**src/rtl/spi_frame_slave.sv**
```systemverilog
// Mode-0 SPI slave oversampled in the clk domain, with a double-buffered receive word published on commit.
// Optional build macro SPI_ECHO_EN: each frame transmits the last received word instead of d.
module spi_frame_slave #(
  parameter int                WIDTH       = 32,
  parameter int                SYNC_STAGES = 2,
  parameter logic [WIDTH-1:0]  RESET_Q     = '0
) (
  input  logic             clk,
  input  logic             reset,
  input  logic             sck,
  input  logic             cs_n,
  input  logic             sdo,
  output logic             sdi,
  input  logic [WIDTH-1:0] d,
  input  logic             commit,
  output logic [WIDTH-1:0] q,
  output logic             rx_valid,
  output logic             frame_err,
  output logic             overrun
);

  localparam int CW = $clog2(WIDTH + 1);

  typedef enum logic [2:0] {
    RESYNC = 3'd0,
    IDLE   = 3'd1,
    SHIFT  = 3'd2,
    DONE   = 3'd3,
    HOLD   = 3'd4
  } state_t;

  logic [SYNC_STAGES-1:0] sck_sync_r, cs_sync_r, sdo_sync_r;
  logic                   sck_d_r, cs_d_r, commit_d_r;
  logic                   sck_s, cs_s, sdo_s;
  logic                   sck_rise_s, sck_fall_s, cs_rise_s, cs_fall_s, commit_rise_s;
  logic [WIDTH-1:0]       load_s;

  state_t                 state_r;
  logic [WIDTH-1:0]       txsr_r, rxsr_r, pending_r, q_r;
  logic [CW-1:0]          bitcnt_r;
  logic                   pend_valid_r, sdi_r, rx_valid_r, frame_err_r, overrun_r;

  // Synchroniser chains; cs_n resets to "selected" so RESYNC only leaves on a genuinely high cs_n
  always_ff @(posedge clk) begin
    if (reset) begin
      sck_sync_r <= '0;
      cs_sync_r  <= '0;
      sdo_sync_r <= '0;
      sck_d_r    <= 1'b0;
      cs_d_r     <= 1'b0;
      commit_d_r <= 1'b1;
    end else begin
      sck_sync_r <= {sck_sync_r[SYNC_STAGES-2:0], sck};
      cs_sync_r  <= {cs_sync_r[SYNC_STAGES-2:0], cs_n};
      sdo_sync_r <= {sdo_sync_r[SYNC_STAGES-2:0], sdo};
      sck_d_r    <= sck_s;
      cs_d_r     <= cs_s;
      commit_d_r <= commit;
    end
  end

  assign sck_s         = sck_sync_r[SYNC_STAGES-1];
  assign cs_s          = cs_sync_r[SYNC_STAGES-1];
  assign sdo_s         = sdo_sync_r[SYNC_STAGES-1];
  assign sck_rise_s    = sck_s & ~sck_d_r;
  assign sck_fall_s    = ~sck_s & sck_d_r;
  assign cs_rise_s     = cs_s & ~cs_d_r;
  assign cs_fall_s     = ~cs_s & cs_d_r;
  assign commit_rise_s = commit & ~commit_d_r;

`ifdef SPI_ECHO_EN
  assign load_s = pending_r;
`else
  assign load_s = d;
`endif

  // Frame FSM, receive/transmit shifters, pending buffer and commit path
  always_ff @(posedge clk) begin
    if (reset) begin
      state_r      <= RESYNC;
      txsr_r       <= '0;
      rxsr_r       <= '0;
      bitcnt_r     <= '0;
      pending_r    <= RESET_Q;
      pend_valid_r <= 1'b0;
      q_r          <= RESET_Q;
      sdi_r        <= 1'b0;
      rx_valid_r   <= 1'b0;
      frame_err_r  <= 1'b0;
      overrun_r    <= 1'b0;
    end else begin
      rx_valid_r  <= 1'b0;
      frame_err_r <= 1'b0;
      if (commit_rise_s) begin
        q_r          <= pending_r;
        pend_valid_r <= 1'b0;
      end
      case (state_r)
        RESYNC: begin
          sdi_r <= 1'b0;
          if (cs_s) state_r <= IDLE;
        end
        IDLE: begin
          sdi_r <= 1'b0;
          if (cs_fall_s) begin
            txsr_r   <= load_s;
            bitcnt_r <= '0;
            sdi_r    <= load_s[WIDTH-1];
            state_r  <= SHIFT;
          end
        end
        SHIFT: begin
          // cs_rise beats a coincident sck_rise: the sample is dropped
          if (cs_rise_s) begin
            sdi_r   <= 1'b0;
            if (bitcnt_r != CW'(0)) frame_err_r <= 1'b1;
            state_r <= IDLE;
          end else if (sck_rise_s) begin
            rxsr_r   <= {rxsr_r[WIDTH-2:0], sdo_s};
            bitcnt_r <= bitcnt_r + CW'(1);
            if (bitcnt_r == CW'(WIDTH - 1)) state_r <= DONE;
          end else if (sck_fall_s) begin
            txsr_r <= {txsr_r[WIDTH-2:0], 1'b0};
            sdi_r  <= txsr_r[WIDTH-2];
          end
        end
        DONE: begin
          pending_r  <= rxsr_r;
          rx_valid_r <= 1'b1;
          sdi_r      <= 1'b0;
          // A commit landing on this cycle bypasses straight to q and consumes the new word
          if (commit_rise_s) begin
            q_r          <= rxsr_r;
            pend_valid_r <= 1'b0;
          end else begin
            pend_valid_r <= 1'b1;
            if (pend_valid_r) overrun_r <= 1'b1;
          end
          state_r <= cs_rise_s ? IDLE : HOLD;
        end
        HOLD: begin
          sdi_r <= 1'b0;
          if (cs_rise_s) state_r <= IDLE;
        end
        default: begin
          sdi_r   <= 1'b0;
          state_r <= RESYNC;
        end
      endcase
    end
  end

  assign sdi       = sdi_r;
  assign q         = q_r;
  assign rx_valid  = rx_valid_r;
  assign frame_err = frame_err_r;
  assign overrun   = overrun_r;

endmodule
```
**config.mk**
```make
export PLATFORM = asap7
export DESIGN_NAME = spi_frame_slave
export DESIGN_NICKNAME = d
export VERILOG_FILES = /design/src/rtl/spi_frame_slave.sv
export SDC_FILE = /design/constraint.sdc
export NUM_CORES = 1
export LEC_CHECK = 0
export ABC_AREA = 1
export BUFFER_PORTS_ARGS = -buffer_cell BUFx2_ASAP7_75t_R
export CAP_MARGIN = 25
export CORE_MARGIN = 2.5
export CORE_UTILIZATION = 30
export CORNER = WC
export DETAILED_ROUTE_END_ITERATION = 8
export HOLD_SLACK_MARGIN = 12.0
export PLACE_DENSITY = 0.49
export SLEW_MARGIN = 20
export SYNTH_ARGS = -nofsm -noshare
export SYNTH_HDL_FRONTEND = slang
export SYNTH_SLANG_ARGS = --single-unit
```
**constraint.sdc**
```tcl
# times in ps, capacitances in fF
create_clock -name clk -period 770 [get_ports clk]
set_input_delay 115.5 -clock clk [delete_from_list [all_inputs] [get_ports clk]]
set_output_delay 115.5 -clock clk [all_outputs]
set_load 1 [all_outputs]
```
### Word-level counts from Yosys, hierarchy flattened

Index checks and enable logic that the tools add are counted.

* $add $sub $neg: 1
* equal/unequal tests: 16
* multiplexer cells: 30
* bitwise gates (word level): 13
* reductions and logical operators: 11

Operator list (count)
* $mux W31: 4
* $mux W32: 3
* $pmux W31 S2: 1
* $mux W3: 7
* $mux W6: 3
* $pmux W3 S5: 1
* $ne A2 B2 Y1 const B: 7
* $ne A3 B3 Y1 const B: 4
* $pmux W6 S2: 1
* $reduce_and A5 Y1: 2
* $mux W1: 9
* $not A1 Y1: 8
* $add A6 B1 Y6 const B: 1
* $eq A3 B2 Y1 const B: 2
* $eq A6 B5 Y1 const B: 1
* $reduce_and A3 Y1: 2
* $reduce_bool A6 Y1: 1
* $and A1 B1 Y1: 5
* $reduce_and A4 Y1: 1
* $reduce_bool A2 Y1: 2
* $eq A3 B1 Y1 const B: 1
* $eq A3 B3 Y1 const B: 1
* $logic_not A3 Y1: 1
* $reduce_or A3 Y1: 1
* 2 further kinds: 2

* bits in registers: 150
* input bits: 38

### Depth between registers and ports, before layout

Gate-level depths: netlist (run 1).

* word-level depth: 6
* gate-level depth with buffers: 9
* depth with buffers taken out: 8

### Worst setup path before layout (run 1)

OpenSTA, ideal clock, no wires.

* kind: reg-to-reg
* start point: register state_r[1]
* end point: register txsr_r[26]
* arrival time: 363.5 ps
* data required time: 740.0 ps
* slack: 376.5 ps
* stages on the path, launching flop included: 9
* path buffers: 1
* cells stage by stage: DFFHQNx1 > INVx3 > NAND3x2 > INVx2 > NAND2x1 > NAND3x2 > BUFx6f > AND2x4 > NOR2x2

* longest elaborated chain between the ends: 3

RTL lines
* start, declared: RTL line 38 `state_t state_r;`
* start signal, assigned: RTL line 139 `state_r <= cs_rise_s ? IDLE : HOLD;`
* $eq A3 B2 Y1 or $eq A3 B1 Y1 (tied branches): RTL line 98 `case (state_r)`
* $ne A2 B2 Y1 (no source line) or $reduce_bool A2 Y1 (tied branches)
* $reduce_and A5 Y1 (no source line)
* end signal, assigned: RTL line 106 `txsr_r <= load_s;`
* end signal, assigned: RTL line 123 `txsr_r <= {txsr_r[WIDTH-2:0], 1'b0};`
* end, declared: RTL line 39 `logic [WIDTH-1:0] txsr_r, rxsr_r, pending_r, q_r;`

Several ways; a longest one is shown, not always the timed one.
A chain may end at the register's enable or synchronous reset.

### Worst setup path after layout (run 1)

* start point: register state_r[1]
* end point: register bitcnt_r[1]

* longest elaborated chain between the ends: 3

RTL lines
* $eq A3 B2 Y1 or $eq A3 B1 Y1 (tied branches): RTL line 98
* $ne A2 B2 Y1 (no source line) or $reduce_bool A2 Y1 (tied branches)
* $reduce_and A4 Y1 (no source line)
* end signal, assigned: RTL line 120 `bitcnt_r <= bitcnt_r + CW'(1);`
* end, declared: RTL line 40 `logic [CW-1:0] bitcnt_r;`

Several ways; a longest one is shown, not always the timed one.

==> results of run 1 <==
[flip-flops by register name, summed over array words and instances, names as in the netlist, 2 cells and up]
| name | count |
|---|---|
| rxsr_r | 32 |
| bitcnt_r | 6 |
| q | 32 |
| sck_sync_r | 2 |
| sdo_sync_r | 2 |
| state_r | 3 |
| pending_r | 32 |
| cs_sync_r | 2 |
| txsr_r | 31 |
[cell usage after synthesis]
| cell type | instances | area share (%) |
|---|---|---|
| OA21x2 | 43 | 4.3 |
| AO21x1 | 89 | 7.6 |
| NOR2x2 | 31 | 4.4 |
| BUFx3 | 8 | 0.69 |
| OAI21x1 | 36 | 4.1 |
| AND2x4 | 21 | 3.0 |
| BUFx4f | 1 | 0.11 |
| NAND2x2 | 2 | 0.29 |
| INVx1 | 112 | 4.8 |
| AND3x4 | 1 | 0.20 |
| AOI21x1 | 66 | 7.6 |
| OR5x1 | 1 | 0.11 |
| NAND3x2 | 3 | 0.86 |
| NOR2x1 | 56 | 4.8 |
| AND2x2 | 51 | 4.4 |
| BUFx2 | 22 | 1.6 |
| AO32x1 | 1 | 0.11 |
| AND3x1 | 5 | 0.43 |
| BUFx12f | 7 | 1.8 |
| INVx4 | 1 | 0.086 |
| AOI211x1 | 7 | 1.2 |
| AND4x1 | 1 | 0.10 |
| INVx3 | 1 | 0.072 |
| DFFHQNx1 | 150 | 43 |
| OR2x2 | 2 | 0.17 |
| NAND2x1 | 24 | 2.1 |
| BUFx6f | 9 | 1.3 |
| NAND3x1 | 4 | 0.63 |
| INVx2 | 4 | 0.23 |
[power groups by stage]
stage	clock network, mW	registers [mW]	logic [mW]
2_1_floorplan	0	0.233	0.185
3_3_place_gp	0	0.234	0.187
3_5_place_dp	0	0.234	0.187
4_1_cts	0.188	0.228	0.188
5_1_grt	0.194	0.229	0.196
6_report	0.183	0.228	0.186
[path summary, 6_finish.rpt]
path / slack [ps] / from / end
setup / recovery: 242 / state_r[1] / bitcnt_r[1]
hold / removal: 22 / sck / sck_sync_r[0]
setup reg to reg: 242 / state_r[1] / bitcnt_r[1]
hold reg to reg: 64 / sck_sync_r[0] / sck_sync_r[1]
[layer usage]
layer  GRT usage (%)  vias up  share of wire [%]
M1                 -     2496                  -
M2              9.33     2986                 46
M3              6.74      150                 42
M4              2.45       43                9.1
M5              1.03        0                2.0
M6                 0        0                  0
M7                 0        -                  0
[layout make-up]
class / instances / area share (%)
clock buffers: 20 / 3.85
clock inverters: 11 / 1.82
inverters: 118 / 4.72
multi-input cells: 444 / 41.8
flip-flops and latches: 150 / 38.7
well taps: 134 / 3.45
repair buffers: 82 / 5.66
[worst max-delay path, cell delays in order (launching register included)]
cell and delay (ps):
DFFHQNx1 117, INVx3 31, NAND3x2 36, BUFx5 105, NOR2x1 65, INVx1 31
NAND3x1 47, AND2x2 51, NOR2x1 16
[through the flow]
step	setup WS (ps)	cells	hold WS [ps]	total power, mW
after floorplan	376	759	71.7	0.418
after global placement	236	924	71.8	0.421
after detailed placement	235	924	72.1	0.421
after CTS	229	955	12.8	0.603
after global routing	212	959	12.6	0.619
final	242	959	21.7	0.597
[cells by family after synthesis]
family	after synthesis	synth area share, %
AOI/OAI and AO/OA	242	24.9
DFF	150	42.9
and+or+nand+nor	202	21.5
buffers and inverters	165	10.7
[repair_timing]
action,CTS,global route
hold endpoints to repair,0,2
hold buffers,0,2
resized for setup,0,0
setup endpoints to repair,0,0
==> qor.csv, run 1 <==
stage;metric;value;unit
outcome;outcome;complete, no violations;
layout;P&R area growth vs syn;11.0;%
layout;number of diodes;0;
worst_setup_path;Critical Path AT;628;ps
timing;max frequency;1.89;GHz
logic_synthesis;Seq cells post-synth;150;
logic_synthesis;synthesized cell area;102;um2
layout;Final Cell Area;113;um2
route;Iter 0 DRT Violations;90;
timing;Worst slew margin;28.0;%
timing;Final Setup Violations;0;
route;iteration count of the initial detailed-routing pass;3;
global_route;Tot GR Track Use;3.97;%
route;drt drc;0;
timing;Setup TNS;0;ps
clocking;Worst-path clk slew;26;ps
timing;unrepaired setup endpoints after global routing;no;
pwr;pwr/cell area;5280;nW/um2
layout;nets;851;
logic_synthesis;syn_nets;797;
route;number of vias per cell;5.92;
pwr;Switching Power;0.193;mW
route;DR WL/cell;1.81;um
logic_synthesis;Syn Area/Cell;0.134;um2
route;vias;5675;
pwr;clock power share;30.7;%
floorplanning;io pins;74;
clocking;Post-CTS Setup Inserts;0;
global_route;first-pass GRT wire length;2830;um
worst_setup_path;startpoint types;flop;
clocking;CTS sink count;150;
min_path;Worst Hold Class;in2reg;
layout;Fill cells;1553;
global_route;GRT overflow;0;
worst_setup_path;kind of end point of the critical path;flop;
place;Final Wtd Congestion;0.501;
global_route;largest net degree at the start of global routing;66;
clocking;root buf cell;BUFx4;
pwr;Reg power frac;38.1;%
worst_setup_path;critical path peak fanout;65;
route;M2 wire length;805;um
logic_synthesis;Yosys warning total;1;
clocking;H-tree Lvls;4;
route;M3 routed WL;736;um
pwr;Logic pwr share;31.1;%
route;DR WL M4;158;um
pwr;P_int;0.403;mW
floorplanning;die area;549;um2
route;antenna-violating nets left;0;
timing;slew at the pin closest to its max-slew limit;230;ps
global_route;vias in the first global route;5454;
layout;final core occ;34.1;%
clocking;CTS tree;built;
timing;Slew Limit Fails;0;
pwr;VDD IR max;1350;uV
place;Port Buf Inserts;73;
layout;layout cell share with drive strength beyond 1;33.3;%
clocking;cts bufs inserted;17;
worst_setup_path;Worst EP required;869;ps
route;final wirelength;1740;um
min_path;hold path depth;2;
layout;most common cell after layout, fill and taps aside;DFFHQNx1;
place;dpl hpwl;1180;um
timing;final hold vios;0;
layout;flip-flop and latch area;43.7;um2
clocking;Bufs on Longest Clock Path;2;
layout;most frequent cells in the layout;150 x DFFHQNx1, 110 x INVx1, 89 x AO21x1;
timing;Final Critical Period;528;ps
run;max cap viols;0;
timing;Clock Skew;9.98;ps
pwr;sw frac;32.3;%
floorplanning;Starting Density;30.7;%
floorplanning;Core ar.;332;um2
worst_setup_path;crit path kind;reg2reg;
place;Placed Area;106;um2
layout;multi-input logic area;47.3;um2
timing;fin crit share;68.6;%
logic_synthesis;register area share after synthesis;42.9;%
worst_setup_path;worst r2r path cells;8;
logic_synthesis;Yosys cell types;29;
floorplanning;Die Y-Extent;23.4;um
pwr;Static Leak;1370;nW
clocking;Clock Latency Late Sink;126;ps
logic_synthesis;Synth Instances;759;
floorplanning;Rows;67;
floorplanning;Die Span X;23.4;um
Note: power is estimated with default switching activity, not from simulation.
==> run 2, diff against run 1 <==
--- a/config.mk
+++ b/config.mk
@@ -5,7 +5,7 @@
 export SDC_FILE = /design/constraint.sdc
 export NUM_CORES = 1
 export LEC_CHECK = 0
-export ABC_AREA = 1
+export ABC_AREA = 0
 export BUFFER_PORTS_ARGS = -buffer_cell BUFx2_ASAP7_75t_R
 export CAP_MARGIN = 25
 export CORE_MARGIN = 2.5
==> constraint.sdc (replaced) <==
# times in ps, capacitances in fF
create_clock -name clk -period 550 [get_ports clk]
set_input_delay 82.5 -clock clk [delete_from_list [all_inputs] [get_ports clk]]
set_output_delay 82.5 -clock clk [all_outputs]
set_load 1 [all_outputs]
==> run 2 against run 1 <==
  * Power decreased by 8.4%
  * Via count decreased by 1.3%
  * Area after synthesis fell by 4.3%
  * Clock skew increased by 1.0 ps
  * Worst hold slack gained 1.6 ps
  * Clock power grew 40%
  * Final cell count decreased by 10%
  * Sequential power is 15% higher
  * Cell area is 8.4% lower
  * Non-clock buffer count up 14
  * Combinational power fell by 86%
  * Fmax is 12% higher
==> qor.csv, run 2 <==
stage;metric;value;unit;change
timing;unrepaired setup endpoints after global routing;no;;
place;Port Buf Inserts;73;;unchanged
floorplanning;Rows;66;;-1.5%
floorplanning;die area;530;um2;-3.4%
layout;multi-input logic area;37.6;um2;-20%
global_route;vias in the first global route;5148;;-5.6%
clocking;Bufs on Longest Clock Path;2;;unchanged
route;number of vias per cell;6.50;;+9.8%
place;Placed Area;95.8;um2;-9.8%
worst_setup_path;startpoint types;flop;;
worst_setup_path;worst r2r path cells;6;;-2
global_route;GR peak layer;M2;;
min_path;hold path depth;3;;+1
layout;flip-flop and latch area;43.7;um2;unchanged
floorplanning;Starting Density;30.4;%;-0.24 points
layout;P&R area growth vs syn;6.25;%;
min_path;Endpoint, Worst Hold;txsr_r[0];;
timing;max frequency;2.11;GHz;+12%
route;iteration count of the initial detailed-routing pass;4;;+1
timing;Worst slew margin;38.4;%;+10 points
min_path;min-delay src;d[0];;
place;Post-Place Cells;821;;-11%
pwr;pwr/cell area;5270;nW/um2;about the same
logic_synthesis;Yosys cell types;30;;+3.4%
logic_synthesis;Async S/R FF share, synth;0;%;unchanged
timing;final hold vios;0;;unchanged
pwr;Static Leak;1350;nW;-1.9%
clocking;Clock Latency Late Sink;126;ps;about the same
layout;most frequent cells in the layout;150 x DFFHQNx1, 97 x NAND2x1, 96 x OA211x2;;
clocking;cts bufs inserted;17;;unchanged
logic_synthesis;Primary FF master, synth;DFFHQNx1;;
worst_setup_path;crit path kind;reg2reg;;
worst_setup_path;Reg-to-Reg End;rxsr_r[0];;
clocking;H-tree Lvls;4;;unchanged
layout;layout cell share with drive strength beyond 1;39.0;%;+5.7 points
clocking;CTS tree;built;;
timing;Slew Limit Fails;0;;unchanged
global_route;GR M4 Demand/Resource;1.98;%;-0.48 points
place;Final Wtd Congestion;0.521;;+4.0%
clocking;Worst-path clk slew;26;ps;about the same
logic_synthesis;syn_nets;787;;-1.3%
logic_synthesis;Area contributors post-synth;DFFHQNx1 45%, OA211x2 11%, NAND2x1 8.7%, BUFx2 7.2%, OA22x2 4.8%;;
min_path;Worst Hold Class;in2reg;;
timing;Clock Skew;11.0;ps;+1.03 ps
global_route;largest net degree at the start of global routing;64;;-3.0%
timing;fin crit share;86.1;%;+18 points
outcome;outcome;complete, no violations;;
worst_setup_path;kind of end point of the critical path;flop;;
logic_synthesis;Synth Instances;749;;-1.3%
worst_setup_path;Slowest-stage cell, CP;DFFHQNx1;;
worst_setup_path;flop-to-flop setup slack;76;ps;-165 ps
layout;Fill cells;1467;;-5.5%
global_route;Tot GR Track Use;4.04;%;+0.067 points
logic_synthesis;Post-synth top cells;150 x DFFHQNx1, 97 x NAND2x1, 96 x BUFx2, 96 x OA211x2, 85 x INVx1;;
route;final wirelength;1770;um;+2.0%
timing;Final Setup Violations;0;;unchanged
run;max cap viols;0;;unchanged
timing;Final Critical Period;474;ps;-54.7 ps
floorplanning;Die Y-Extent;23.0;um;-1.7%
logic_synthesis;Syn Area/Cell;0.130;um2;-3.0%
clocking;root buf cell;BUFx4;;
logic_synthesis;Yosys warning total;1;;unchanged
logic_synthesis;register area share after synthesis;44.8;%;+1.9 points
route;vias;5600;;-1.3%
logic_synthesis;biggest area consumer among synthesized cells;DFFHQNx1;;
worst_setup_path;Critical Path Max Stage Delay;115;ps;-2 ps
global_route;GRT overflow;0;;unchanged
global_route;M3 Use GR;7.08;%;+0.34 points
place;dpl hpwl;1150;um;-2.5%
global_route;grt M2 use;9.64;%;+0.31 points
floorplanning;Core ar.;320;um2;-3.5%
pwr;VDD IR max;1710;uV;+27%
layout;Final Cell Area;104;um2;-8.4%
layout;nets;755;;-11%
worst_setup_path;Worst EP required;663;ps;-207 ps
worst_setup_path;Critical Path AT;586;ps;-42 ps
logic_synthesis;Seq cells post-synth;150;;unchanged
floorplanning;Die Span X;23.0;um;-1.7%
layout;most common cell after layout, fill and taps aside;DFFHQNx1;;
timing;Setup TNS;0;ps;unchanged
route;DR WL/cell;2.05;um;+13%
clocking;CTS sink count;150;;unchanged
layout;number of diodes;0;;unchanged
layout;non-filler cells, final;862;;-10%
logic_synthesis;top-count cell post-synth;DFFHQNx1;;
timing;hold slack;23.3;ps;+1.60 ps
worst_setup_path;worst r2r src;state_r[1];;
route;antenna-violating nets left;0;;unchanged
logic_synthesis;top cell type's share of synthesized area;44.8;%;+1.9 points
floorplanning;io pins;74;;unchanged
route;Iter 0 DRT Violations;167;;+86%
route;drt drc;0;;unchanged
logic_synthesis;synthesized cell area;97.5;um2;-4.3%
timing;slew at the pin closest to its max-slew limit;197;ps;-33.2 ps
worst_setup_path;critical path cell sequence;INVx2 -> AND3x1 -> AND4x1 -> BUFx3 -> NAND2x1 -> OA211x2;;
worst_setup_path;critical path peak fanout;10;;-85%
global_route;first-pass GRT wire length;2750;um;-2.8%
## run 2: cell count changes after synthesis, sizes merged, moves of 48 or more
cell,delta
NOR2,-48
NAND2,+71
AO21,-57
OA211,+96
BUF,+100
AND2,-60
AOI21,-65
## run 2: timing repair
| action | 4_1_cts | 5_1_grt |
|---|---|---|
| gates resized for setup | 0 | 0 |
| hold buffers | 7 | 2 |
| setup buffers | 0 | 0 |
| hold endpoints to repair | 4 | 2 |
## run 2: stage by stage
stage	setup WS, ps	power (mW)	utilization [%]
after floorplan	91.9	0.291	-
after global placement	83.3	0.298	29.9
after detailed placement	84.6	0.298	29.9
after CTS	75.7	0.553	32.3
after global routing	56.2	0.563	32.3
final	76.3	0.546	32.3
## run 2: worst max-delay path: cells and delay by family, from the launching register on
| kind | cells | cell delay [ps] |
|---|---|---|
| flip-flops | 1 | 115 |
| AND/OR/NAND/NOR | 3 | 184 |
| buffers and inverters | 2 | 107 |
| AO/OA/AOI/OAI | 1 | 53 |
## run 2: final cells by class
type	instances	share of cell area, %
flip-flops and latches	150	42.2
multi-input cells	364	36.3
repair buffers	96	7.08
inverters	88	3.80
clock buffers	19	3.78
well taps	132	3.71
clock inverters	13	3.14
## run 2: kinds of logic after synthesis
| family | after synthesis | share of synthesized area, % |
|---|---|---|
| flip-flops | 150 | 44.8 |
| buffers and inverters | 235 | 16.6 |
| AO/OA/AOI/OAI | 179 | 21.6 |
| AND/OR/NAND/NOR | 185 | 17.0 |
## run 2: worst max-delay path by stage
| stage | from | to | slack, ps | cells past startpoint |
|---|---|---|---|---|
| after floorplan | state_r[2] | rxsr_r[13] | 92 | 8 |
| after global placement | state_r[1] | rxsr_r[24] | 83 | 6 |
| after detailed placement | state_r[1] | rxsr_r[24] | 85 | 6 |
| after CTS | state_r[1] | rxsr_r[0] | 76 | 6 |
| after global routing | state_r[1] | rxsr_r[6] | 56 | 6 |
| final | state_r[1] | rxsr_r[0] | 76 | 6 |
## run 2: where the power goes
| group | internal (mW) | switching [mW] |
|---|---|---|
| registers | 0.260 | 0.00207 |
| logic | 0.0131 | 0.0127 |
| clock network | 0.134 | 0.123 |
| total | 0.407 | 0.138 |
## run 2: metal layers
layer / vias up / routed length (um)
M1: 2334 / -
M2: 3022 / 806
M3: 197 / 770
M4: 47 / 146
M5: 0 / 46
M6: 0 / 0
M7: - / 0
==> run 3, diff against run 2 <==
--- a/config.mk
+++ b/config.mk
@@ -8,7 +8,7 @@
 export ABC_AREA = 0
 export BUFFER_PORTS_ARGS = -buffer_cell BUFx2_ASAP7_75t_R
 export CAP_MARGIN = 25
-export CORE_MARGIN = 2.5
+export CORE_MARGIN = 2
 export CORE_UTILIZATION = 30
 export CORNER = WC
 export DETAILED_ROUTE_END_ITERATION = 8
==> run 3 against run 2 <==
  * First-iteration DRC count shrank 5.4%
  * Register-to-register slack worse by 24 ps
  * Worst setup slack got worse by 24 ps
  * Final cell count decreased by 0.35%
  * Critical path type unchanged
  * Largest cell class unchanged
==> qor.csv, run 3 (synthesized netlist as in run 2, its figures left out) <==
stage;metric;value;unit;change
route;drt drc;0;;unchanged
route;iteration count of the initial detailed-routing pass;4;;unchanged
place;Final Wtd Congestion;0.518;;-0.59%
clocking;Clock Latency Late Sink;125;ps;about the same
route;Iter 0 DRT Violations;158;;-5.4%
pwr;Power Total;0.546;mW;-0.10%
route;DR WL/cell;1.99;um;-3.0%
layout;flip-flop and latch area;43.7;um2;unchanged
timing;Setup TNS;0;ps;unchanged
floorplanning;Rows;66;;unchanged
global_route;vias in the first global route;5088;;-1.2%
layout;most common cell after layout, fill and taps aside;DFFHQNx1;;
timing;unrepaired setup endpoints after global routing;no;;
worst_setup_path;Slowest-stage cell, CP;DFFHQNx1;;
worst_setup_path;WP buf/inv;2;;unchanged
global_route;first-pass GRT wire length;2690;um;-2.1%
worst_setup_path;critical path cell sequence;INVx2 -> AND3x1 -> AND4x1 -> BUFx2 -> NAND2x1 -> OA211x2;;
place;Port Buf Inserts;73;;unchanged
layout;P&R area growth vs syn;5.46;%;
timing;Final Critical Period;497;ps;+23.7 ps
timing;Slew Limit Fails;0;;unchanged
timing;fin crit share;90.4;%;+4.3 points
global_route;Tot GR Track Use;4.33;%;+0.29 points
worst_setup_path;startpoint types;flop;;
worst_setup_path;Worst EP required;663;ps;about the same
run;max cap viols;0;;unchanged
floorplanning;Starting Density;30.5;%;+0.092 points
floorplanning;Die Y-Extent;22.0;um;-4.3%
pwr;pwr/cell area;5310;nW/um2;+0.65%
route;final wirelength;1710;um;-3.3%
layout;most frequent cells in the layout;150 x DFFHQNx1, 97 x NAND2x1, 96 x OA211x2;;
route;antenna-violating nets left;0;;unchanged
route;number of vias per cell;6.47;;-0.40%
timing;Final Setup Violations;0;;unchanged
timing;slew at the pin closest to its max-slew limit;212;ps;+14.4 ps
worst_setup_path;crit path kind;reg2reg;;
place;dpl hpwl;1090;um;-4.9%
pwr;Static Leak;1340;nW;-0.56%
worst_setup_path;flop-to-flop setup slack;53;ps;-24 ps
worst_setup_path;critical path peak fanout;14;;+4
floorplanning;die area;485;um2;-8.5%
floorplanning;Core ar.;319;um2;-0.30%
layout;layout cell share with drive strength beyond 1;38.8;%;-0.25 points
timing;final hold vios;0;;unchanged
worst_setup_path;kind of end point of the critical path;flop;;
route;vias;5558;;-0.75%
clocking;Bufs on Longest Clock Path;2;;unchanged
clocking;Worst-path clk slew;25;ps;about the same
timing;Clock Skew;8.59;ps;-2.42 ps
layout;number of diodes;0;;unchanged
clocking;CTS tree;built;;
global_route;largest net degree at the start of global routing;64;;unchanged
timing;Worst slew margin;33.9;%;-4.5 points
floorplanning;io pins;74;;unchanged
pwr;VDD IR max;1670;uV;-2.4%
layout;nets;752;;-0.40%
layout;multi-input logic area;37.6;um2;unchanged
floorplanning;Die Span X;22.0;um;-4.3%
global_route;GRT overflow;0;;unchanged
timing;max frequency;2.01;GHz;-4.8%
worst_setup_path;Top delay family on crit path;simple AND/OR/NAND/NOR gates;;
clocking;CTS sink count;150;;unchanged
clocking;cts bufs inserted;17;;unchanged
clocking;CTS resizes;0;;unchanged
outcome;outcome;complete, no violations;;
layout;Fill cells;1427;;-2.7%
clocking;Post-CTS Setup Inserts;0;;unchanged
clocking;H-tree Lvls;4;;unchanged
worst_setup_path;Critical Path Max Stage Delay;116;ps;about the same
clocking;root buf cell;BUFx4;;
worst_setup_path;Critical Path AT;611;ps;+24 ps
min_path;Worst Hold Class;in2reg;;
==> run 3: power by group <==
part	leakage, nW	internal, mW	switching, mW
sequential	383	0.260	0.00207
clock	114	0.145	0.111
combinational	844	0.0130	0.0124
==> run 3: layer usage <==
metal  up-vias  GRT usage [%]  part of all wire, %  wire, um
M2        2977           10.5                   47       796
M1        2328              -                    -         -
M4          44           2.12                  8.1       138
M7           -              0                    0         0
M3         209           7.37                   42       722
M5           0           1.37                  3.1        53
M6           0              0                    0         0
==> run 3: stage by stage <==
stage / worst slack (ps) / area (um2) / hold WS, ps / instances / util, %
floorplan: 91.9 / 97.5 / 71.7 / 749 / -
global placement: 68.4 / 95.6 / 73.5 / 819 / 29.9
detailed placement: 64.5 / 95.6 / 73.0 / 819 / 29.9
CTS: 57.0 / 103 / 15.0 / 859 / 32.2
global route: 35.1 / 103 / 12.2 / 859 / 32.2
finish: 52.6 / 103 / 20.6 / 859 / 32.2
==> run 3: final timing paths <==
kind | end | startpoint | depth (start not counted)
worst max-delay path | rxsr_r[30] | state_r[1] | 6
worst min-delay path | bitcnt_r[3] | reset | 3
worst max register to register | rxsr_r[30] | state_r[1] | 6
worst min register to register | sck_sync_r[1] | sck_sync_r[0] | 1
==> run 3: worst register-to-register path: stages (launching register included) <==
cell	delay (ps)
DFFHQNx1	116
INVx2	37
AND3x1	64
AND4x1	104
BUFx2	88
NAND2x1	22
OA211x2	55
==> run 3: final cells by class <==
class | instances | share of cell area (%)
Sequential cell | 150 | 42.5
Inverter | 88 | 3.83
Clock inverter | 10 | 2.10
Tap cell | 132 | 3.74
Clock buffer | 22 | 4.41
Multi-Input combinational cell | 364 | 36.6
Timing Repair Buffer | 93 | 6.85
==> run 3: timing repair <==
| item | CTS | global route |
|---|---|---|
| endpoints found under the hold margin | 5 | 0 |
| setup endpoints to repair | 0 | 0 |
| hold buffers | 8 | 0 |
